[config.mk]
export PLATFORM = asap7
export DESIGN_NAME = aes_in_ctrl
export DESIGN_NICKNAME = d
export VERILOG_FILES = /design/src/rtl/aes_in_pkg.sv /design/src/rtl/aes_in_tocnt.sv /design/src/rtl/aes_in_ctrl.sv
export SDC_FILE = /design/constraint.sdc
export NUM_CORES = 1
export LEC_CHECK = 0
export BUFFER_PORTS_ARGS = -buffer_cell BUFx2_ASAP7_75t_R
export CORE_MARGIN = 1
export CORE_UTILIZATION = 57
export CORNER = TC
export CTS_CLUSTER_SIZE = 30
export DETAILED_ROUTE_END_ITERATION = 6
export GPL_TIMING_DRIVEN = 0
export MAX_ROUTING_LAYER = M5
export PLACE_DENSITY_LB_ADDON = 0.15
export SYNTH_ARGS = -nofsm -noshare
export SYNTH_HDL_FRONTEND = slang
export SYNTH_SLANG_ARGS = --single-unit
[constraint.sdc]
# times in ps, capacitances in fF
create_clock -name clk -period 800 [get_ports clk]
set_input_delay 240 -clock clk [delete_from_list [all_inputs] [get_ports clk]]
set_output_delay 240 -clock clk [all_outputs]
set_load 10 [all_outputs]
[src/rtl/aes_in_pkg.sv]
// Shared definitions for the AES input controller: word layout and FSM states.
package aes_in_pkg;

    localparam int KEY_W   = 256;
    localparam int BLK_W   = 128;
    localparam int WORD_W  = 257;
    localparam int TAG_BIT = 256;

    typedef enum logic [2:0] {
        ST_IDLE     = 3'd0,
        ST_KEY_LD   = 3'd1,
        ST_KEY_WAIT = 3'd2,
        ST_BLK_ST   = 3'd3,
        ST_BLK_WAIT = 3'd4
    } state_t;

    // True in the two states that wait on a done signal from the core.
    function automatic logic is_wait_state(input state_t s);
        return (s == ST_KEY_WAIT) || (s == ST_BLK_WAIT);
    endfunction

endpackage

[src/rtl/aes_in_tocnt.sv]
// Timeout counter: cleared to zero, counts while enabled, flags the last
// allowed cycle. TIMEOUT = 0 disables the flag entirely.
module aes_in_tocnt #(
    parameter int TIMEOUT = 1024
) (
    input  logic clk,
    input  logic rst_n,
    input  logic clr,
    input  logic en,
    output logic expired
);

    localparam int            CW     = (TIMEOUT > 1) ? $clog2(TIMEOUT) : 1;
    localparam int            LAST_I = (TIMEOUT > 0) ? TIMEOUT - 1 : 0;
    localparam logic [CW-1:0] LAST   = CW'(LAST_I);

    logic [CW-1:0] cnt;

    // Count waited cycles; hold at the last value so the counter never wraps.
    always_ff @(posedge clk or negedge rst_n) begin
        if (!rst_n) begin
            cnt <= '0;
        end else if (clr) begin
            cnt <= '0;
        end else if (en && (cnt != LAST)) begin
            cnt <= cnt + CW'(1);
        end
    end

    // High during the final permitted waiting cycle.
    assign expired = (TIMEOUT != 0) && en && (cnt == LAST);

endmodule

[src/rtl/aes_in_ctrl.sv]
// AES input controller: takes tagged key/data words from upstream, loads keys
// into the core, issues data blocks and back-pressures while the core works.
//
// Handshake: upstream holds in_data stable while in_vld is high; a word is
// consumed on a rising clk edge where in_vld & in_rdy. in_rdy is high only in
// IDLE and does not depend on in_vld.
module aes_in_ctrl
    import aes_in_pkg::*;
#(
    parameter int TIMEOUT = 1024,
    parameter int CNT_W   = 32
) (
    input  logic              clk,
    input  logic              rst_n,
    input  logic [WORD_W-1:0] in_data,
    input  logic              in_vld,
    output logic              in_rdy,
    output logic [KEY_W-1:0]  key_out,
    output logic              key_ld_p,
    input  logic              key_done,
    output logic [BLK_W-1:0]  blk_out,
    output logic              blk_start,
    input  logic              blk_done,
    output logic              key_valid,
    output logic [CNT_W-1:0]  blk_cnt,
    output logic              err_nokey,
    output logic              err_timeout,
    output logic              busy
);

    state_t state;
    logic   to_expired;

    // Pulses and handshake flags are plain decodes of the state register.
    assign in_rdy    = (state == ST_IDLE);
    assign key_ld_p  = (state == ST_KEY_LD);
    assign blk_start = (state == ST_BLK_ST);
    assign busy      = (state != ST_IDLE);

    // The one-cycle pulse states always lead into a wait state, so they clear
    // the counter and the wait starts from zero.
    aes_in_tocnt #(
        .TIMEOUT (TIMEOUT)
    ) u_tocnt (
        .clk     (clk),
        .rst_n   (rst_n),
        .clr     (key_ld_p || blk_start),
        .en      (is_wait_state(state)),
        .expired (to_expired)
    );

    // Main FSM with the key/block registers, counter and sticky error flags.
    always_ff @(posedge clk or negedge rst_n) begin
        if (!rst_n) begin
            state       <= ST_IDLE;
            key_out     <= '0;
            blk_out     <= '0;
            blk_cnt     <= '0;
            key_valid   <= 1'b0;
            err_nokey   <= 1'b0;
            err_timeout <= 1'b0;
        end else begin
            case (state)
                ST_IDLE: begin
                    if (in_vld) begin
                        if (in_data[TAG_BIT]) begin
                            key_out   <= in_data[KEY_W-1:0];
                            key_valid <= 1'b0;
                            blk_cnt   <= '0;
                            state     <= ST_KEY_LD;
                        end else if (key_valid) begin
                            blk_out <= in_data[BLK_W-1:0];
                            state   <= ST_BLK_ST;
                        end else begin
                            // No usable key: drop the block and remember it.
                            err_nokey <= 1'b1;
                        end
                    end
                end
                ST_KEY_LD: begin
                    state <= ST_KEY_WAIT;
                end
                ST_KEY_WAIT: begin
                    // Done takes priority over a timeout in the same cycle.
                    if (key_done) begin
                        key_valid <= 1'b1;
                        state     <= ST_IDLE;
                    end else if (to_expired) begin
                        err_timeout <= 1'b1;
                        state       <= ST_IDLE;
                    end
                end
                ST_BLK_ST: begin
                    blk_cnt <= blk_cnt + CNT_W'(1);
                    state   <= ST_BLK_WAIT;
                end
                ST_BLK_WAIT: begin
                    if (blk_done) begin
                        state <= ST_IDLE;
                    end else if (to_expired) begin
                        err_timeout <= 1'b1;
                        state       <= ST_IDLE;
                    end
                end
                default: begin
                    state <= ST_IDLE;
                end
            endcase
        end
    end

endmodule

[asap7_excerpts/config.mk]
# Excerpt of asap7/config.mk
# The design's config.mk overrides what is set with ?=.
export DONT_USE_CELLS          = *x1p*_ASAP7* *xp*_ASAP7*
export DONT_USE_CELLS          += SDF* ICG*
export IO_PLACER_H             ?= M4
export IO_PLACER_V             ?= M5
export PLACE_DENSITY ?= 0.60
export MIN_ROUTING_LAYER       ?= M2
export MIN_CLK_ROUTING_LAYER   ?= M4
export MAX_ROUTING_LAYER       ?= M7
[asap7_excerpts/tech.lef]
# Excerpt of asap7/lef/asap7_tech_1x_201209.lef
LAYER M1
  TYPE ROUTING ;
  DIRECTION VERTICAL ;
  PITCH 0.036 ;
  WIDTH 0.018 ;
END M1
LAYER M2
  TYPE ROUTING ;
  DIRECTION HORIZONTAL ;
  WIDTH 0.018 ;
  PITCH 0.045 0.036 ;
END M2
LAYER M3
  TYPE ROUTING ;
  DIRECTION VERTICAL ;
  PITCH 0.036 ;
  WIDTH 0.018 ;
END M3
LAYER M4
  TYPE ROUTING ;
  DIRECTION HORIZONTAL ;
  PITCH 0.048 ;
  WIDTH 0.024 ;
END M4
LAYER M5
  TYPE ROUTING ;
  DIRECTION VERTICAL ;
  PITCH 0.048 ;
  WIDTH 0.024 ;
END M5
LAYER M6
  TYPE ROUTING ;
  DIRECTION HORIZONTAL ;
  PITCH 0.064 ;
  WIDTH 0.032 ;
END M6
LAYER M7
  TYPE ROUTING ;
  DIRECTION VERTICAL ;
  PITCH 0.064 ;
  WIDTH 0.032 ;
  TYPE ROUTING ;
  DIRECTION VERTICAL ;
END M7
# Excerpt of asap7/lef/asap7sc7p5t_28_R_1x_220121a.lef
SITE asap7sc7p5t
  CLASS CORE ;
  SIZE 0.054 BY 0.270 ;
END asap7sc7p5t
[asap7_excerpts/setRC.tcl]
# Excerpt of asap7/setRC.tcl
# kohm/um and fF/um, for estimates until the routed wires are extracted.
set_layer_rc -layer M2 -resistance 4.62311E-02 -capacitance 1.84542E-01
set_layer_rc -layer M3 -resistance 3.63251E-02 -capacitance 1.53955E-01
set_layer_rc -layer M4 -resistance 2.03083E-02 -capacitance 1.89434E-01
set_layer_rc -layer M5 -resistance 1.93005E-02 -capacitance 1.71593E-01
set_layer_rc -layer M6 -resistance 1.18619E-02 -capacitance 1.76146E-01
set_layer_rc -layer M7 -resistance 1.25311E-02 -capacitance 1.47030E-01
set_wire_rc -signal -resistance 3.23151E-02 -capacitance 1.73323E-01
set_wire_rc -clock -resistance 5.13971E-02 -capacitance 1.44549E-01
[asap7_excerpts/cells.lib]
/* An excerpt, not the whole library; the values are those that the flow read. Cells: for some kinds
   of gate, the type with the most total area after synthesis of run 1. Some cells of the worst
   setup path after layout of run 1 are included. Delay tables are given for some arcs of that path.
   All files have the units and conditions of the first. Everything else is left out. */
/* asap7/lib/NLDM/asap7sc7p5t_AO_RVT_TT_nldm_211120.lib.gz */
library (asap7sc7p5t_AO_RVT_TT_nldm_211120) {
  delay_model : table_lookup;
  capacitive_load_unit (1,ff);
  leakage_power_unit : "1pW";
  time_unit : "1ps";
  voltage_unit : "1V";
  nom_temperature : 25;
  nom_voltage : 0.7;
  operating_conditions (PVT_0P7V_25C) {
    process : 1;
    temperature : 25;
    voltage : 0.7;
  }
  cell (AO21x1_ASAP7_75t_R) {
    area : 0.08748;
    leakage_power () {
      value : 121.333;
    }
    pin (Y) {
      direction : output;
      function : "(A1 * A2) + (B)";
    }
    pin (A1) {
      direction : input;
      capacitance : 0.556025;
      rise_capacitance : 0.556025;
      fall_capacitance : 0.547479;
    }
    pin (A2) {
      direction : input;
      capacitance : 0.57002;
      rise_capacitance : 0.57002;
      fall_capacitance : 0.56961;
    }
    pin (B) {
      direction : input;
      capacitance : 0.570737;
      rise_capacitance : 0.56451;
      fall_capacitance : 0.570737;
    }
  }
}
/* asap7/lib/NLDM/asap7sc7p5t_INVBUF_RVT_TT_nldm_220122.lib.gz */
library (asap7sc7p5t_INVBUF_RVT_TT_nldm_211120) {
  lu_table_template (delay_template_7x7_x1) {
    variable_1 : input_net_transition;
    variable_2 : total_output_net_capacitance;
  }
  cell (BUFx2_ASAP7_75t_R) {
    area : 0.0729;
    pin (Y) {
      direction : output;
      function : "A";
      timing () {
        related_pin : "A";
        timing_sense : positive_unate;
        timing_type : combinational;
        cell_rise (delay_template_7x7_x1) {
          index_1 ("5, 10, 20, 40, 80, 160, 320");
          index_2 ("1.44, 2.88, 5.76, 11.52, 23.04, 46.08, 92.16");
          values ( \
            "17.1391, 20.4947, 26.5415, 38.1179, 60.9729, 106.576, 197.685", \
            "18.9382, 22.2233, 28.3809, 39.8884, 62.7182, 108.327, 199.436", \
            "22.2077, 25.515, 31.5351, 43.0399, 65.9169, 111.526, 202.637", \
            "27.6291, 31.04, 37.1229, 48.6769, 71.4952, 117.088, 208.215", \
            "34.9755, 38.488, 44.615, 56.2311, 79.1033, 124.755, 215.846", \
            "44.65, 48.4698, 54.6971, 66.3408, 89.2373, 135.164, 226.117", \
            "56.8816, 61.3067, 67.9985, 79.7046, 102.412, 148.057, 239.265" \
          );
        }
      }
    }
    pin (A) {
      direction : input;
      capacitance : 0.534279;
      rise_capacitance : 0.534279;
      fall_capacitance : 0.53423;
    }
  }
  cell (INVx1_ASAP7_75t_R) {
    area : 0.04374;
    leakage_power () {
      value : 51.1588;
    }
    pin (Y) {
      direction : output;
      function : "!A";
      timing () {
        related_pin : "A";
        timing_sense : negative_unate;
        timing_type : combinational;
        cell_fall (delay_template_7x7_x1) {
          index_1 ("5, 10, 20, 40, 80, 160, 320");
          index_2 ("0.72, 1.44, 2.88, 5.76, 11.52, 23.04, 46.08");
          values ( \
            "6.00518, 8.39622, 13.0781, 22.4237, 41.1426, 78.379, 153.031", \
            "7.71302, 10.1596, 14.8368, 24.1492, 42.761, 80.0613, 154.617", \
            "10.1061, 13.3743, 18.4017, 27.697, 46.399, 83.5346, 158.105", \
            "13.269, 17.8226, 24.5832, 35.049, 53.655, 90.7296, 165.181", \
            "17.3575, 23.7179, 33.1966, 47.1425, 68.0362, 105.158, 179.514", \
            "22.5185, 31.2389, 44.3655, 63.7283, 92.1292, 134.491, 208.906", \
            "28.6074, 40.4989, 58.5851, 85.3283, 124.678, 182.428, 267.697" \
          );
        }
      }
    }
    pin (A) {
      direction : input;
      capacitance : 0.619928;
      rise_capacitance : 0.619928;
      fall_capacitance : 0.619647;
    }
  }
}
/* asap7/lib/NLDM/asap7sc7p5t_SEQ_RVT_TT_nldm_220123.lib */
library (asap7sc7p5t_SEQ_RVT_TT_nldm_220123) {
  cell (DFFASRHQNx1_ASAP7_75t_R) {
    area : 0.37908;
    leakage_power () {
      value : 288.555;
    }
    pin (QN) {
      direction : output;
      function : "IQN";
    }
    pin (CLK) {
      direction : input;
      capacitance : 0.462899;
      rise_capacitance : 0.462899;
      fall_capacitance : 0.461096;
    }
    pin (D) {
      direction : input;
      capacitance : 0.561679;
      rise_capacitance : 0.561679;
      fall_capacitance : 0.558755;
    }
    pin (RESETN) {
      direction : input;
      capacitance : 0.73979;
      rise_capacitance : 0.73979;
      fall_capacitance : 0.737324;
    }
    pin (SETN) {
      direction : input;
      capacitance : 1.07945;
      rise_capacitance : 1.07724;
      fall_capacitance : 1.07945;
    }
    ff (IQN,IQNN) {
      clear : "!SETN";
      clocked_on : "CLK";
      next_state : "!D";
      preset : "!RESETN";
    }
  }
}
/* asap7/lib/NLDM/asap7sc7p5t_SIMPLE_RVT_TT_nldm_211120.lib.gz */
library (asap7sc7p5t_SIMPLE_RVT_TT_nldm_211120) {
  cell (AND2x2_ASAP7_75t_R) {
    area : 0.08748;
    leakage_power () {
      value : 149.786;
    }
    pin (Y) {
      direction : output;
      function : "(A * B)";
    }
    pin (A) {
      direction : input;
      capacitance : 0.483326;
      rise_capacitance : 0.483326;
      fall_capacitance : 0.470103;
    }
    pin (B) {
      direction : input;
      capacitance : 0.526322;
      rise_capacitance : 0.526025;
      fall_capacitance : 0.526322;
    }
  }
}
-- Word level (Yosys, flattened, before mapping)
Index checks and enable logic that the tools add are counted.
- latch bits: 0
- memories kept: 0
- bits in read-only memories: 0
- output and inout port bits: 423
- bits in registers: 432
- memory bits (writable): 0
- order comparisons: 0
- $add $sub $neg: 2
- multipliers: 0
- bitwise operators: 2
- shifts and indexed selects: 0
- eq/ne operators: 12
- reductions and logical operators: 17
- muxes and demuxes: 20
- divide/modulo/power cells: 0
- operators by type and width (operator ; count):
    $mux W32 ; 2
    $pmux W32 S2 ; 1
    $add A32 B1 Y32 const B ; 1
    $mux W10 ; 2
    $mux W3 ; 6
    $pmux W3 S5 ; 1
    $reduce_and A4 Y1 ; 3
    $add A10 B1 Y10 const B ; 1
    $eq A10 B10 Y1 const B ; 1
    $ne A10 B10 Y1 const B ; 1
    $ne A2 B2 Y1 const B ; 5
    $reduce_and A3 Y1 ; 3
    $reduce_bool A2 Y1 ; 4
    $eq A3 B2 Y1 const B ; 2
    $mux W1 ; 6
    $pmux W1 S2 ; 2
    $eq A3 B1 Y1 const B ; 1
    $eq A3 B3 Y1 const B ; 1
    $logic_not A3 Y1 ; 1
    $ne A3 B2 Y1 const B ; 1
    $reduce_bool A3 Y1 ; 1
    $logic_and A1 B1 Y1 ; 2
    $logic_or A1 B1 Y1 ; 2
    $not A1 Y1 ; 2
    $reduce_and A2 Y1 ; 1

-- Depth between registers and ports, before layout
Gate-level depths: netlist of run 1.
- depth in word-level cells: 6
- mapped depth: 9
- gate-level depth less buffers: 6

-- By module
A second synthesis of run 1 with hierarchy kept.
- cell total of the unflattened synthesis: 1937
- area, all modules: 276.787 um^2
- by module, submodules not included (module ; area each (um^2) ; instances ; cells an instance):
    aes_in_ctrl ; 268.068 ; 1 ; 1874
    aes_in_tocnt ; 8.719 ; 1 ; 63

-- Least setup slack after synthesis of run 1
Ideal clock, no wire load.
- path kind: reg2out
- start point: register state[2]
- end point: output blk_start
- slack: 350.1 ps
- required time: 560.0 ps
- cell stages (with the launch flop): 6
- arrival: 209.9 ps
- buffers on the path: 2
- cells stage by stage: DFFASRHQNx1 -> BUFx6f -> INVx1 -> OR3x1 -> INVx1 -> BUFx2
- word-level cells in the longest chain between the ends: 1
- ends and longest elaborated chain (item ; RTL line ; source):
    start, declared ; aes_in_ctrl.sv:31 ; state_t state;
    start signal, assigned ; aes_in_ctrl.sv:55 ; state <= ST_IDLE;
    start signal, assigned ; aes_in_ctrl.sv:70 ; state <= ST_KEY_LD;
    start signal, assigned ; aes_in_ctrl.sv:73 ; state <= ST_BLK_ST;
    $eq A3 B2 Y1 ; aes_in_ctrl.sv:37 ; assign blk_start = (state == ST_BLK_ST);
    end, declared ; aes_in_ctrl.sv:22 ; output logic blk_start,
No other way between the ends.

-- Worst setup path in the final report of run 1
Same ends and word-level chain as after synthesis.

-- Use of the excerpt's cells after synthesis of run 1
- instances and area (cell ; count ; area of all instances (um^2)):
    DFFASRHQNx1 ; 432 ; 163.763
    AO21x1 ; 409 ; 35.779
    AND2x2 ; 270 ; 23.620
    INVx1 ; 435 ; 19.027
    BUFx2 ; 73 ; 5.322
    other types (29) ; 315 ; 30.924
    all cells ; 1934 ; 278.434

-- Slew, load and delay along the final worst setup path of run 1
Extracted parasitics: loads include the wires, and delays are computed at the effective capacitance, not at the whole load.
- path kind: reg2out
- launch clock arrival: 96.1 ps
- arc by arc (cell ; timing arc ; transitions ; input wire delay (ps) ; slew at the input (ps) ; load (fF) ; arc delay (ps)):
    DFFASRHQNx1 ; CLK -> QN ; rise -> rise ; 0.0 ; 17.2 ; 2.05 ; 64.2
    BUFx6f ; A -> Y ; rise -> rise ; 0.2 ; 32.3 ; 8.18 ; 26.7
    INVx1 ; A -> Y ; rise -> fall ; 0.5 ; 17.4 ; 1.27 ; 11.8
    OR3x1 ; A -> Y ; fall -> fall ; 0.0 ; 12.9 ; 7.31 ; 51.9
    INVx1 ; A -> Y ; fall -> rise ; 0.3 ; 58.4 ; 2.12 ; 28.3
    BUFx2 ; A -> Y ; rise -> rise ; 0.1 ; 33.6 ; 9.22 ; 41.1
    BUFx2 ; A -> Y ; rise -> rise ; 1.1 ; 47.2 ; 10.28 ; 46.8
- arrival: 370.4 ps
- required time: 560.0 ps
- slack: 189.6 ps

==> results.toml, run 1 <==
[route]
dr.pass1.iters = 4
avgRoutedWirePerCell_um = 2.35
drtIter0Drc = 596
routed_wl_mm = 7.66
final_antenna_net_count = 0
vias = 21754
wl_m3_mm = 3.53
dr_wl_m4_mm = 1.30
drc = 0
detail_route.vias_per_cell = 6.68
drt-m2-wl_mm = 2.28

[synthesis]
synthXorXnorAreaFrac_pct = 0.288
synth.distinct_cells = 34
synth_comb_area_leader = "simple AND/OR/NAND/NOR gates"
synth_compound_area_share_pct = 14.8
yosysSeqAreaShare_pct = 58.8
netlist_instances = 1934
yosysTopAreaCellShare_pct = 58.8
synthTopCellsByArea = "DFFASRHQNx1, AO21x1, AND2x2, INVx1, NOR2x1"
syn_area_per_cell_um2 = 0.144
syn_area_um2 = 278
synth.largest_area_cell = "DFFASRHQNx1"
yosysWarnings = 1
synth_adder_area_share_pct = 0
synth-seq-cells = 432
synthSimpleGateAreaFrac_pct = 16.4

[floorplanning]
core_um2 = 482
dieArea_um2 = 581
start_util_pct = 57.8
dieWidth_um = 24.1
die_h_um = 24.1
top_level_ports = 685
row_count = 81

[clock_network]
h-tree-depth = 1
clockBufferDepth = 3
clock-root-buffer = "BUFx8"
cts_buffers = 24
path_clk_slew_ps = 17
cts_resized = 0
clkLatencyLatePin_ps = 96
cts_setup_buffers = 0
cts_tree = "built"
cts.sinks = 432
hold_buffers = 0

[critical_path]
crit_chain = "BUFx6f -> INVx1 -> OR3x1 -> INVx1 -> BUFx2 -> BUFx2"
critical_path_class = "reg -> out"
startpoint_type = "flip-flop"
end_kind = "primary output"
path_max_fanout = 10
reg2reg_from = "state[1]$_DFFE_PN0P_"
startpoint = "state[2]$_DFFE_PN0P_"
slowest_stage = "DFFASRHQNx1"
required_ps = 560
crit_arrival_ps = 370
cp_slowest_stage_delay_ps = 64

[global_route]
grt_pass1_wl_mm = 11.4
grt_pass1_vias = 19860
grt_overflow = 0
grt_max_degree = 105
gr-usage-all-layers_pct = 20.2

[sta]
setup_violations = 0
rsz0062_at_grt = "no"
tns_ps = 0
final-hold-violation-count = 0
fmax_mhz = 1640
tightest_slew_ps = 237
finClkSkew_ps = 10.8
period_minus_slack_ps = 610
relSlewSlack_pct = 25.9
finalCritPeriodShare_pct = 76.3
drv_slew = 0
finalWorstSetupSlack_ps = 190

[final_layout]
multiInputGateArea_um2 = 87.5
area_growth_pct = 30.8
instances_no_fill = 3257
final_nets = 3341
num_antenna_cells = 0
utilization_pct = 75.6
fill_cells = 2412
ff_latch_area_um2 = 164
drive_above_1_share_pct = 36.9

[run_status]
outcome = "finished clean"

[pwr]
seqPwrFrac_pct = 29.6
clkPwrFrac_pct = 12.7
p_int_w = 0.00186
peakVddDrop_mv = 10.1
power_frac_comb_pct = 57.8
power_density_mw_per_mm2 = 10400
sw_frac_of_total_pct = 50.9
leakage_nw = 259
p_switching_w = 0.00193

[placed_design]
hpwlAfterDp_mm = 6.10
dp_cells = 3215
portBuffers = 684
dpl_worst_slack_ps = 295
gp_congestion = 0.678

[job]
cap_violations = 0

[hold_path]
min_from = "err_timeout$_DFFE_PN0P_"
hold_path.class = "reg -> reg"
-- cell type report --
cell class | instances | share of cell area (%)
sequential | 432 | 45.0
multi-input combinational | 968 | 24.0
timing repair buffer | 688 | 14.2
inverter | 435 | 5.22
tie | 432 | 5.19
clock buffer | 34 | 2.55
buffer | 98 | 2.21
tap | 162 | 1.30
clock inverter | 8 | 0.316
-- cells in the mapped netlist, drive strengths merged --
| cell type | n |
|---|---|
| AND4 | 2 |
| OA211 | 12 |
| OAI21 | 15 |
| DFFASRHQN | 432 |
| OA21 | 8 |
| BUF | 98 |
| OR3 | 21 |
| XNOR2 | 3 |
| AND3 | 14 |
| AO32 | 1 |
| AND2 | 271 |
| NOR2 | 143 |
| AO21 | 411 |
| AO221 | 1 |
| OAI22 | 1 |
| TIEHI | 1 |
| NOR3 | 2 |
| OA33 | 1 |
| OR5 | 10 |
| OR2 | 11 |
| XOR2 | 2 |
| AOI21 | 4 |
| OR4 | 23 |
| NAND2 | 8 |
| AOI211 | 1 |
| NAND3 | 3 |
| INV | 435 |
-- worst max-delay path: cells and delay by family (launching register included) --
family,cells,cell delay (ps)
buf+inv,5,155
flops,1,64
simple gates,1,52
-- state kept, by name, summed over array words and instances, names as in the netlist --
| signal | flops |
|---|---|
| blk_out | 128 |
| err_timeout | 1 |
| key_valid | 1 |
| err_nokey | 1 |
| u_tocnt.cnt | 10 |
| blk_cnt | 32 |
| key_out | 256 |
| state | 3 |
-- power by group through the flow --
stage | clock network [W] | registers [W] | logic [W]
CTS | 0.000482 | 0.00112 | 0.00219
finish | 0.000480 | 0.00112 | 0.00219
global route | 0.000499 | 0.00113 | 0.00225
floorplan | 0 | 0.00112 | 0.00171
detailed placement | 0 | 0.00113 | 0.00218
global placement | 0 | 0.00114 | 0.00217
-- final timing paths --
kind / cells after the start / endpoint / slack [ps]
worst min-delay path: 1 / err_timeout$_DFFE_PN0P_ / 57
min in group asynchronous: 1 / key_out[154]$_DFFE_PN0P_ / 150
worst min register to register: 1 / err_timeout$_DFFE_PN0P_ / 57
max in group asynchronous: 3 / key_out[49]$_DFFE_PN0P_ / 390
worst max-delay path: 6 / blk_start / 190
worst max register to register: 9 / key_out[49]$_DFFE_PN0P_ / 462
-- metrics by stage --
step / power (W) / cell area [um^2] / hold slack (ps)
finish: 0.00379 / 364 / 56.6
global route: 0.00388 / 364 / 59.2
CTS: 0.00379 / 364 / 56.9
detailed placement: 0.00332 / 354 / 56.2
global placement: 0.00330 / 352 / 56.3
floorplan: 0.00282 / 297 / 53.6
-- cells by family after synthesis --
family                 Yosys count
AO/OA/AOI/OAI                  455
XOR/XNOR                         5
buffers and inverters          533
other                            1
flip-flops                     432
AND/OR/NAND/NOR                508
-- placed cells by master (no fill, tap or decap), types with 3 or more instances in the layout --
| cell type | synthesis | final |
|---|---|---|
| AND2x2 | 270 | 270 |
| AND3x1 | 14 | 14 |
| AO21x1 | 409 | 409 |
| AOI21x1 | 4 | 4 |
| BUFx10 | 0 | 5 |
| BUFx16f | 0 | 22 |
| BUFx2 | 73 | 756 |
| BUFx24 | 0 | 4 |
| BUFx3 | 9 | 9 |
| BUFx4f | 13 | 13 |
| BUFx6f | 3 | 3 |
| BUFx8 | 0 | 8 |
| DFFASRHQNx1 | 432 | 432 |
| INVx1 | 435 | 435 |
| NAND2x1 | 8 | 8 |
| NAND3x1 | 3 | 3 |
| NOR2x1 | 143 | 143 |
| OA211x2 | 12 | 12 |
| OA21x2 | 8 | 8 |
| OAI21x1 | 15 | 15 |
| OR2x2 | 11 | 11 |
| OR3x1 | 21 | 21 |
| OR4x1 | 19 | 19 |
| OR4x2 | 4 | 4 |
| OR5x1 | 9 | 9 |
| TIEHIx1 | 1 | 432 |
| XNOR2x2 | 3 | 3 |
-- layer usage --
| metal | vias to the layer above | GRT usage, % | part of all wire [%] |
|---|---|---|---|
| M7 | - | - | 0 |
| M1 | 7736 | - | - |
| M2 | 11452 | 33.5 | 30 |
| M5 | 0 | 5.93 | 7.3 |
| M3 | 2068 | 30.0 | 46 |
| M6 | 0 | - | 0 |
| M4 | 498 | 7.65 | 17 |
No activity file was read; power rests on OpenSTA's default activity.
==> inputs of run 2 (changes only) <==
--- a/config.mk
+++ b/config.mk
@@ -7,7 +7,7 @@
 export LEC_CHECK = 0
 export BUFFER_PORTS_ARGS = -buffer_cell BUFx2_ASAP7_75t_R
 export CORE_MARGIN = 1
-export CORE_UTILIZATION = 57
+export CORE_UTILIZATION = 53
 export CORNER = TC
 export CTS_CLUSTER_SIZE = 30
 export DETAILED_ROUTE_END_ITERATION = 6
==> constraint.sdc (replaced) <==
# times in ps, capacitances in fF
create_clock -name clk -period 610 [get_ports clk]
set_input_delay 183 -clock clk [delete_from_list [all_inputs] [get_ports clk]]
set_output_delay 183 -clock clk [all_outputs]
set_load 10 [all_outputs]
==> results.toml, run 2 (synthesis results as in run 1) <==
[sta]
final-hold-violation-count = 0
rsz0062_at_grt = "no"
fmax_mhz = 1800
worst_hold_slack_ps = 57.8
finClkSkew_ps = 10.5
drv_slew = 0
tightest_slew_ps = 184
setup_violations = 0
finalCritPeriodShare_pct = 90.9
period_minus_slack_ps = 555
relSlewSlack_pct = 42.4

[route]
detail_route.vias_per_cell = 6.56
drtIter0Drc = 422
dr.pass1.iters = 5
routed_wl_mm = 7.61
drc = 0
avgRoutedWirePerCell_um = 2.33
vias = 21401
final_antenna_net_count = 0

[final_layout]
ff_latch_area_um2 = 164
final_cell_mix = "BUFx2, INVx1, DFFASRHQNx1, TIEHIx1, AO21x1"
regMostFlops = "key_out"
utilization_pct = 70.3
largestRegisters = "key_out x256, blk_out x128, blk_cnt x32"
fin_area_um2 = 364
layout_commonest_cell = "BUFx2"
instances_no_fill = 3263
num_antenna_cells = 0
final_nets = 3342
area_growth_pct = 30.8
fill_cells = 2673
drive_above_1_share_pct = 36.9
multiInputGateArea_um2 = 87.5
largest_reg_flops = 256

[critical_path]
crit_arrival_ps = 372
end_kind = "primary output"
critical_path_class = "reg -> out"
startpoint = "state[2]$_DFFE_PN0P_"
startpoint_type = "flip-flop"
reg2reg_from = "state[0]$_DFFE_PN0P_"
required_ps = 427
path_max_fanout = 10

[global_route]
grt_overflow = 0
grt_pass1_vias = 19775
grt_pass1_wl_mm = 11.3
gr-usage-all-layers_pct = 18.8
grt_max_degree = 90

[clock_network]
clockBufferDepth = 3
clock-root-buffer = "BUFx8"
cts_tree = "built"
path_clk_slew_ps = 17
cts_setup_buffers = 0
clkLatencyLatePin_ps = 96
cts.sinks = 432
hold_buffers = 0
h-tree-depth = 1
cts_buffers = 24
cts_resized = 0

[floorplanning]
top_level_ports = 685
start_util_pct = 53.7
dieArea_um2 = 621
die_h_um = 24.9
row_count = 84
dieWidth_um = 24.9
core_um2 = 518

[pwr]
fin_total_pwr_w = 0.00494
peakVddDrop_mv = 3.92
power_density_mw_per_mm2 = 13600
leakage_nw = 259

[job]
cap_violations = 0

[placed_design]
hpwlAfterDp_mm = 6.10
portBuffers = 684
dp_cells = 3222
gp_congestion = 0.661
placed_area_um2 = 354

[hold_path]
min_from = "err_timeout$_DFFE_PN0P_"
hold_path.class = "reg -> reg"

[run_status]
outcome = "finished clean"
run 2: changes by cell type in the layout (fill, tap and decap cells not counted):
cell          delta
INVx6            -2
CKINVDCx6p67     -1
INVx13           -1
CKINVDCx11       +1
INVx3            +1
INVx5            -1
BUFx8            +1
BUFx2            +5
BUFx24           +1
BUFx10           -4
run 2: per-stage QoR:
| step | setup TNS (ps) | setup WS [ps] |
|---|---|---|
| 2_1_floorplan | 0 | 217 |
| 3_3_place_gp | -144329 | -376 |
| 3_5_place_dp | 0 | 161 |
| 4_1_cts | 0 | 54.2 |
| 5_1_grt | 0 | 42.8 |
| 6_report | 0 | 55.2 |
run 2: cell type report:
cell class / instances / area share [%]
sequential: 432 / 45.0
tie: 432 / 5.19
tap: 168 / 1.35
multi-input combinational: 968 / 24.0
buffer: 98 / 2.21
clock inverter: 5 / 0.192
inverter: 435 / 5.23
clock buffer: 36 / 2.48
timing repair buffer: 689 / 14.3
run 2: worst paths after layout:
check,end,slack (ps),cells after the start
setup / recovery,blk_start,55,6
hold reg to reg,err_timeout$_DFFE_PN0P_,58,1
hold / removal,err_timeout$_DFFE_PN0P_,58,1
setup reg to reg,key_out[6]$_DFFE_PN0P_,277,9
max in group asynchronous,blk_out[44]$_DFFE_PN0P_,330,3
min in group asynchronous,key_out[154]$_DFFE_PN0P_,89,1
run 2: routing by layer:
metal  vias up  share of wire [%]  wire length (um)  GRT usage [%]
M6           0                  0                 0              -
M2       11308                 30              2310           31.1
M7           -                  0                 0              -
M3        1898                 46              3480           28.0
M5           0                7.1               543           5.65
M4         458                 17              1280           7.03
M1        7737                  -                 -              -
run 2: where the power goes:
part           total [W]  switching, W  leakage [nW]  internal (W)
sequential       0.00147      0.000166          72.0       0.00130
combinational    0.00287       0.00206           172      0.000813
clock           0.000600      0.000289          14.5      0.000311
total            0.00494       0.00251           259       0.00242
run 2: worst max-delay path: stages, from the launching register on:
cell and delay (ps):
DFFASRHQNx1 64, BUFx6f 27, INVx1 12, OR3x1 50
INVx1 30, BUFx2 42, BUFx2 47
==> inputs of run 3 (changes only) <==
--- a/config.mk
+++ b/config.mk
@@ -5,6 +5,7 @@
 export SDC_FILE = /design/constraint.sdc
 export NUM_CORES = 1
 export LEC_CHECK = 0
+export ABC_AREA = 1
 export BUFFER_PORTS_ARGS = -buffer_cell BUFx2_ASAP7_75t_R
 export CORE_MARGIN = 1
 export CORE_UTILIZATION = 53
==> results.toml, run 3 <==
[route]
dr.pass1.iters = 4
vias = 22513
drc = 0
drtIter0Drc = 429
avgRoutedWirePerCell_um = 2.44
routed_wl_mm = 8.20
detail_route.vias_per_cell = 6.70
final_antenna_net_count = 0

[synthesis]
yosysMostFrequentCell = "INVx1"
yosysWarnings = 1
ys_top_cells_by_count = "INVx1, DFFASRHQNx1, AO21x1"
synthTopCellsByArea = "DFFASRHQNx1, AO21x1, NOR2x1, INVx1, AND3x1"
synth-seq-cells = 432
syn_area_per_cell_um2 = 0.142
synthFlopType = "DFFASRHQNx1"
yosysTopAreaCellShare_pct = 56.7
yosysSeqAreaShare_pct = 56.7
syn_area_um2 = 289
netlist_instances = 2030
synthArstFlopShare_pct = 100
synth.largest_area_cell = "DFFASRHQNx1"
synth.distinct_cells = 34

[final_layout]
regMostFlops = "key_out"
multiInputGateArea_um2 = 94.8
drive_above_1_share_pct = 27.6
num_antenna_cells = 0
ff_latch_area_um2 = 164
fill_cells = 2831
final_cell_mix = "BUFx2, INVx1, DFFASRHQNx1, TIEHIx1, AO21x1"
final_nets = 3437
area_growth_pct = 29.5
instances_no_fill = 3360
fin_area_um2 = 374
layout_commonest_cell = "BUFx2"
largest_reg_flops = 256
largestRegisters = "key_out x256, blk_out x128, blk_cnt x32"

[floorplanning]
dieWidth_um = 25.3
top_level_ports = 685
row_count = 86
start_util_pct = 53.4
core_um2 = 540
dieArea_um2 = 642
die_h_um = 25.3

[global_route]
grt_overflow = 0
gr-usage-all-layers_pct = 19.4
grt_pass1_wl_mm = 12.0
grt_pass1_vias = 20764
grt_max_degree = 96

[critical_path]
reg2reg_from = "state[2]$_DFFE_PN0P_"
crit_arrival_ps = 392
slowest_stage = "DFFASRHQNx1"
critical_path_class = "reg -> out"
r2r_end = "blk_cnt[15]$_DFFE_PN0P_"
path_max_fanout = 10
end_kind = "primary output"
required_ps = 427
cp_top_family = "buffers and inverters"
startpoint_type = "flip-flop"
cp_slowest_stage_delay_ps = 70
crit_chain = "INVx1 -> NOR2x1 -> NAND2x1 -> INVx1 -> BUFx2 -> BUFx6f -> BUFx2"
rrSetupSlack_ps = 293
critical_path_buf_inv_count = 5
r2r_cells = 8

[clock_network]
hold_buffers = 0
cts_setup_buffers = 0
h-tree-depth = 1
clockBufferDepth = 3
path_clk_slew_ps = 19
clock-root-buffer = "BUFx8"
cts_buffers = 24
cts.sinks = 432
cts_resized = 0
cts_tree = "built"
clkLatencyLatePin_ps = 98

[sta]
finalWorstSetupSlack_ps = 34.6
setup_violations = 0
final-hold-violation-count = 0
fmax_mhz = 1740
finalCritPeriodShare_pct = 94.3
tightest_slew_ps = 217
finClkSkew_ps = 12.5
relSlewSlack_pct = 32.1
period_minus_slack_ps = 575
rsz0062_at_grt = "no"
drv_slew = 0

[hold_path]
whs_path_depth = 1
hold_path.class = "reg -> reg"
holdPathEnd = "err_timeout$_DFFE_PN0P_"
min_from = "err_timeout$_DFFE_PN0P_"

[pwr]
leakage_nw = 249
peakVddDrop_mv = 3.98
power_density_mw_per_mm2 = 13900

[placed_design]
dpl_worst_slack_ps = 140
hpwlAfterDp_mm = 6.54
portBuffers = 684
dp_cells = 3321
placed_area_um2 = 364
gp_congestion = 0.712

[job]
cap_violations = 0

[run_status]
outcome = "finished clean"
run 3: stage by stage:
stage               total power (W)  TNS (ps)  hold slack, ps  util (%)
floorplan                   0.00394         0            53.6         -
global placement            0.00461   -144690            55.8      67.1
detailed placement          0.00462         0            56.1      67.4
CTS                         0.00522         0            56.5      69.2
global route                0.00534         0            58.8      69.2
finish                      0.00521         0            56.6      69.2
run 3: cells by family after synthesis:
group           Yosys count  synth area share, %
xor+xnor                  8                0.445
other cells               1               0.0152
compound gates          451                 14.4
flops                   432                 56.7
buf+inv                 559                 10.4
simple gates            579                 18.0
run 3: final cells by class:
cell class / instances / area share [%]
flip-flops and latches: 432 / 43.8
multi-input cells: 1038 / 25.3
repair buffers: 688 / 13.8
inverters: 451 / 5.28
tie cells: 432 / 5.05
plain buffers: 108 / 2.76
clock buffers: 35 / 2.41
well taps: 172 / 1.34
clock inverters: 4 / 0.179
run 3: metal layers:
metal	vias up	GRT usage [%]	wire length [um]	part of all wire (%)
M7	-	-	0	0
M6	0	-	0	0
M5	0	5.93	605	7.4
M4	490	6.13	1260	15
M3	2049	29.5	3810	46
M2	11940	32.2	2530	31
M1	8034	-	-	-
run 3: how the worst max path moves through the flow:
stage | startpoint | end | slack [ps] | depth (start not counted)
final | state[2]$_DFFE_PN0P_ | blk_start | 35 | 7
after global routing | state[2]$_DFFE_PN0P_ | blk_start | 22 | 7
after CTS | state[1]$_DFFE_PN0P_ | blk_start | 36 | 6
after detailed placement | state[1]$_DFFE_PN0P_ | blk_start | 140 | 6
after global placement | rst_n | key_out[159]$_DFFE_PN0P_ | -373 | 1
after floorplan | state[2]$_DFFE_PN0P_ | blk_start | 208 | 6
run 3: where the power goes:
part           switching (W)  internal (W)  leakage [nW]
Combinational        0.00218      0.000873           162
Sequential          0.000234       0.00133          72.4
Clock               0.000289      0.000312          14.5
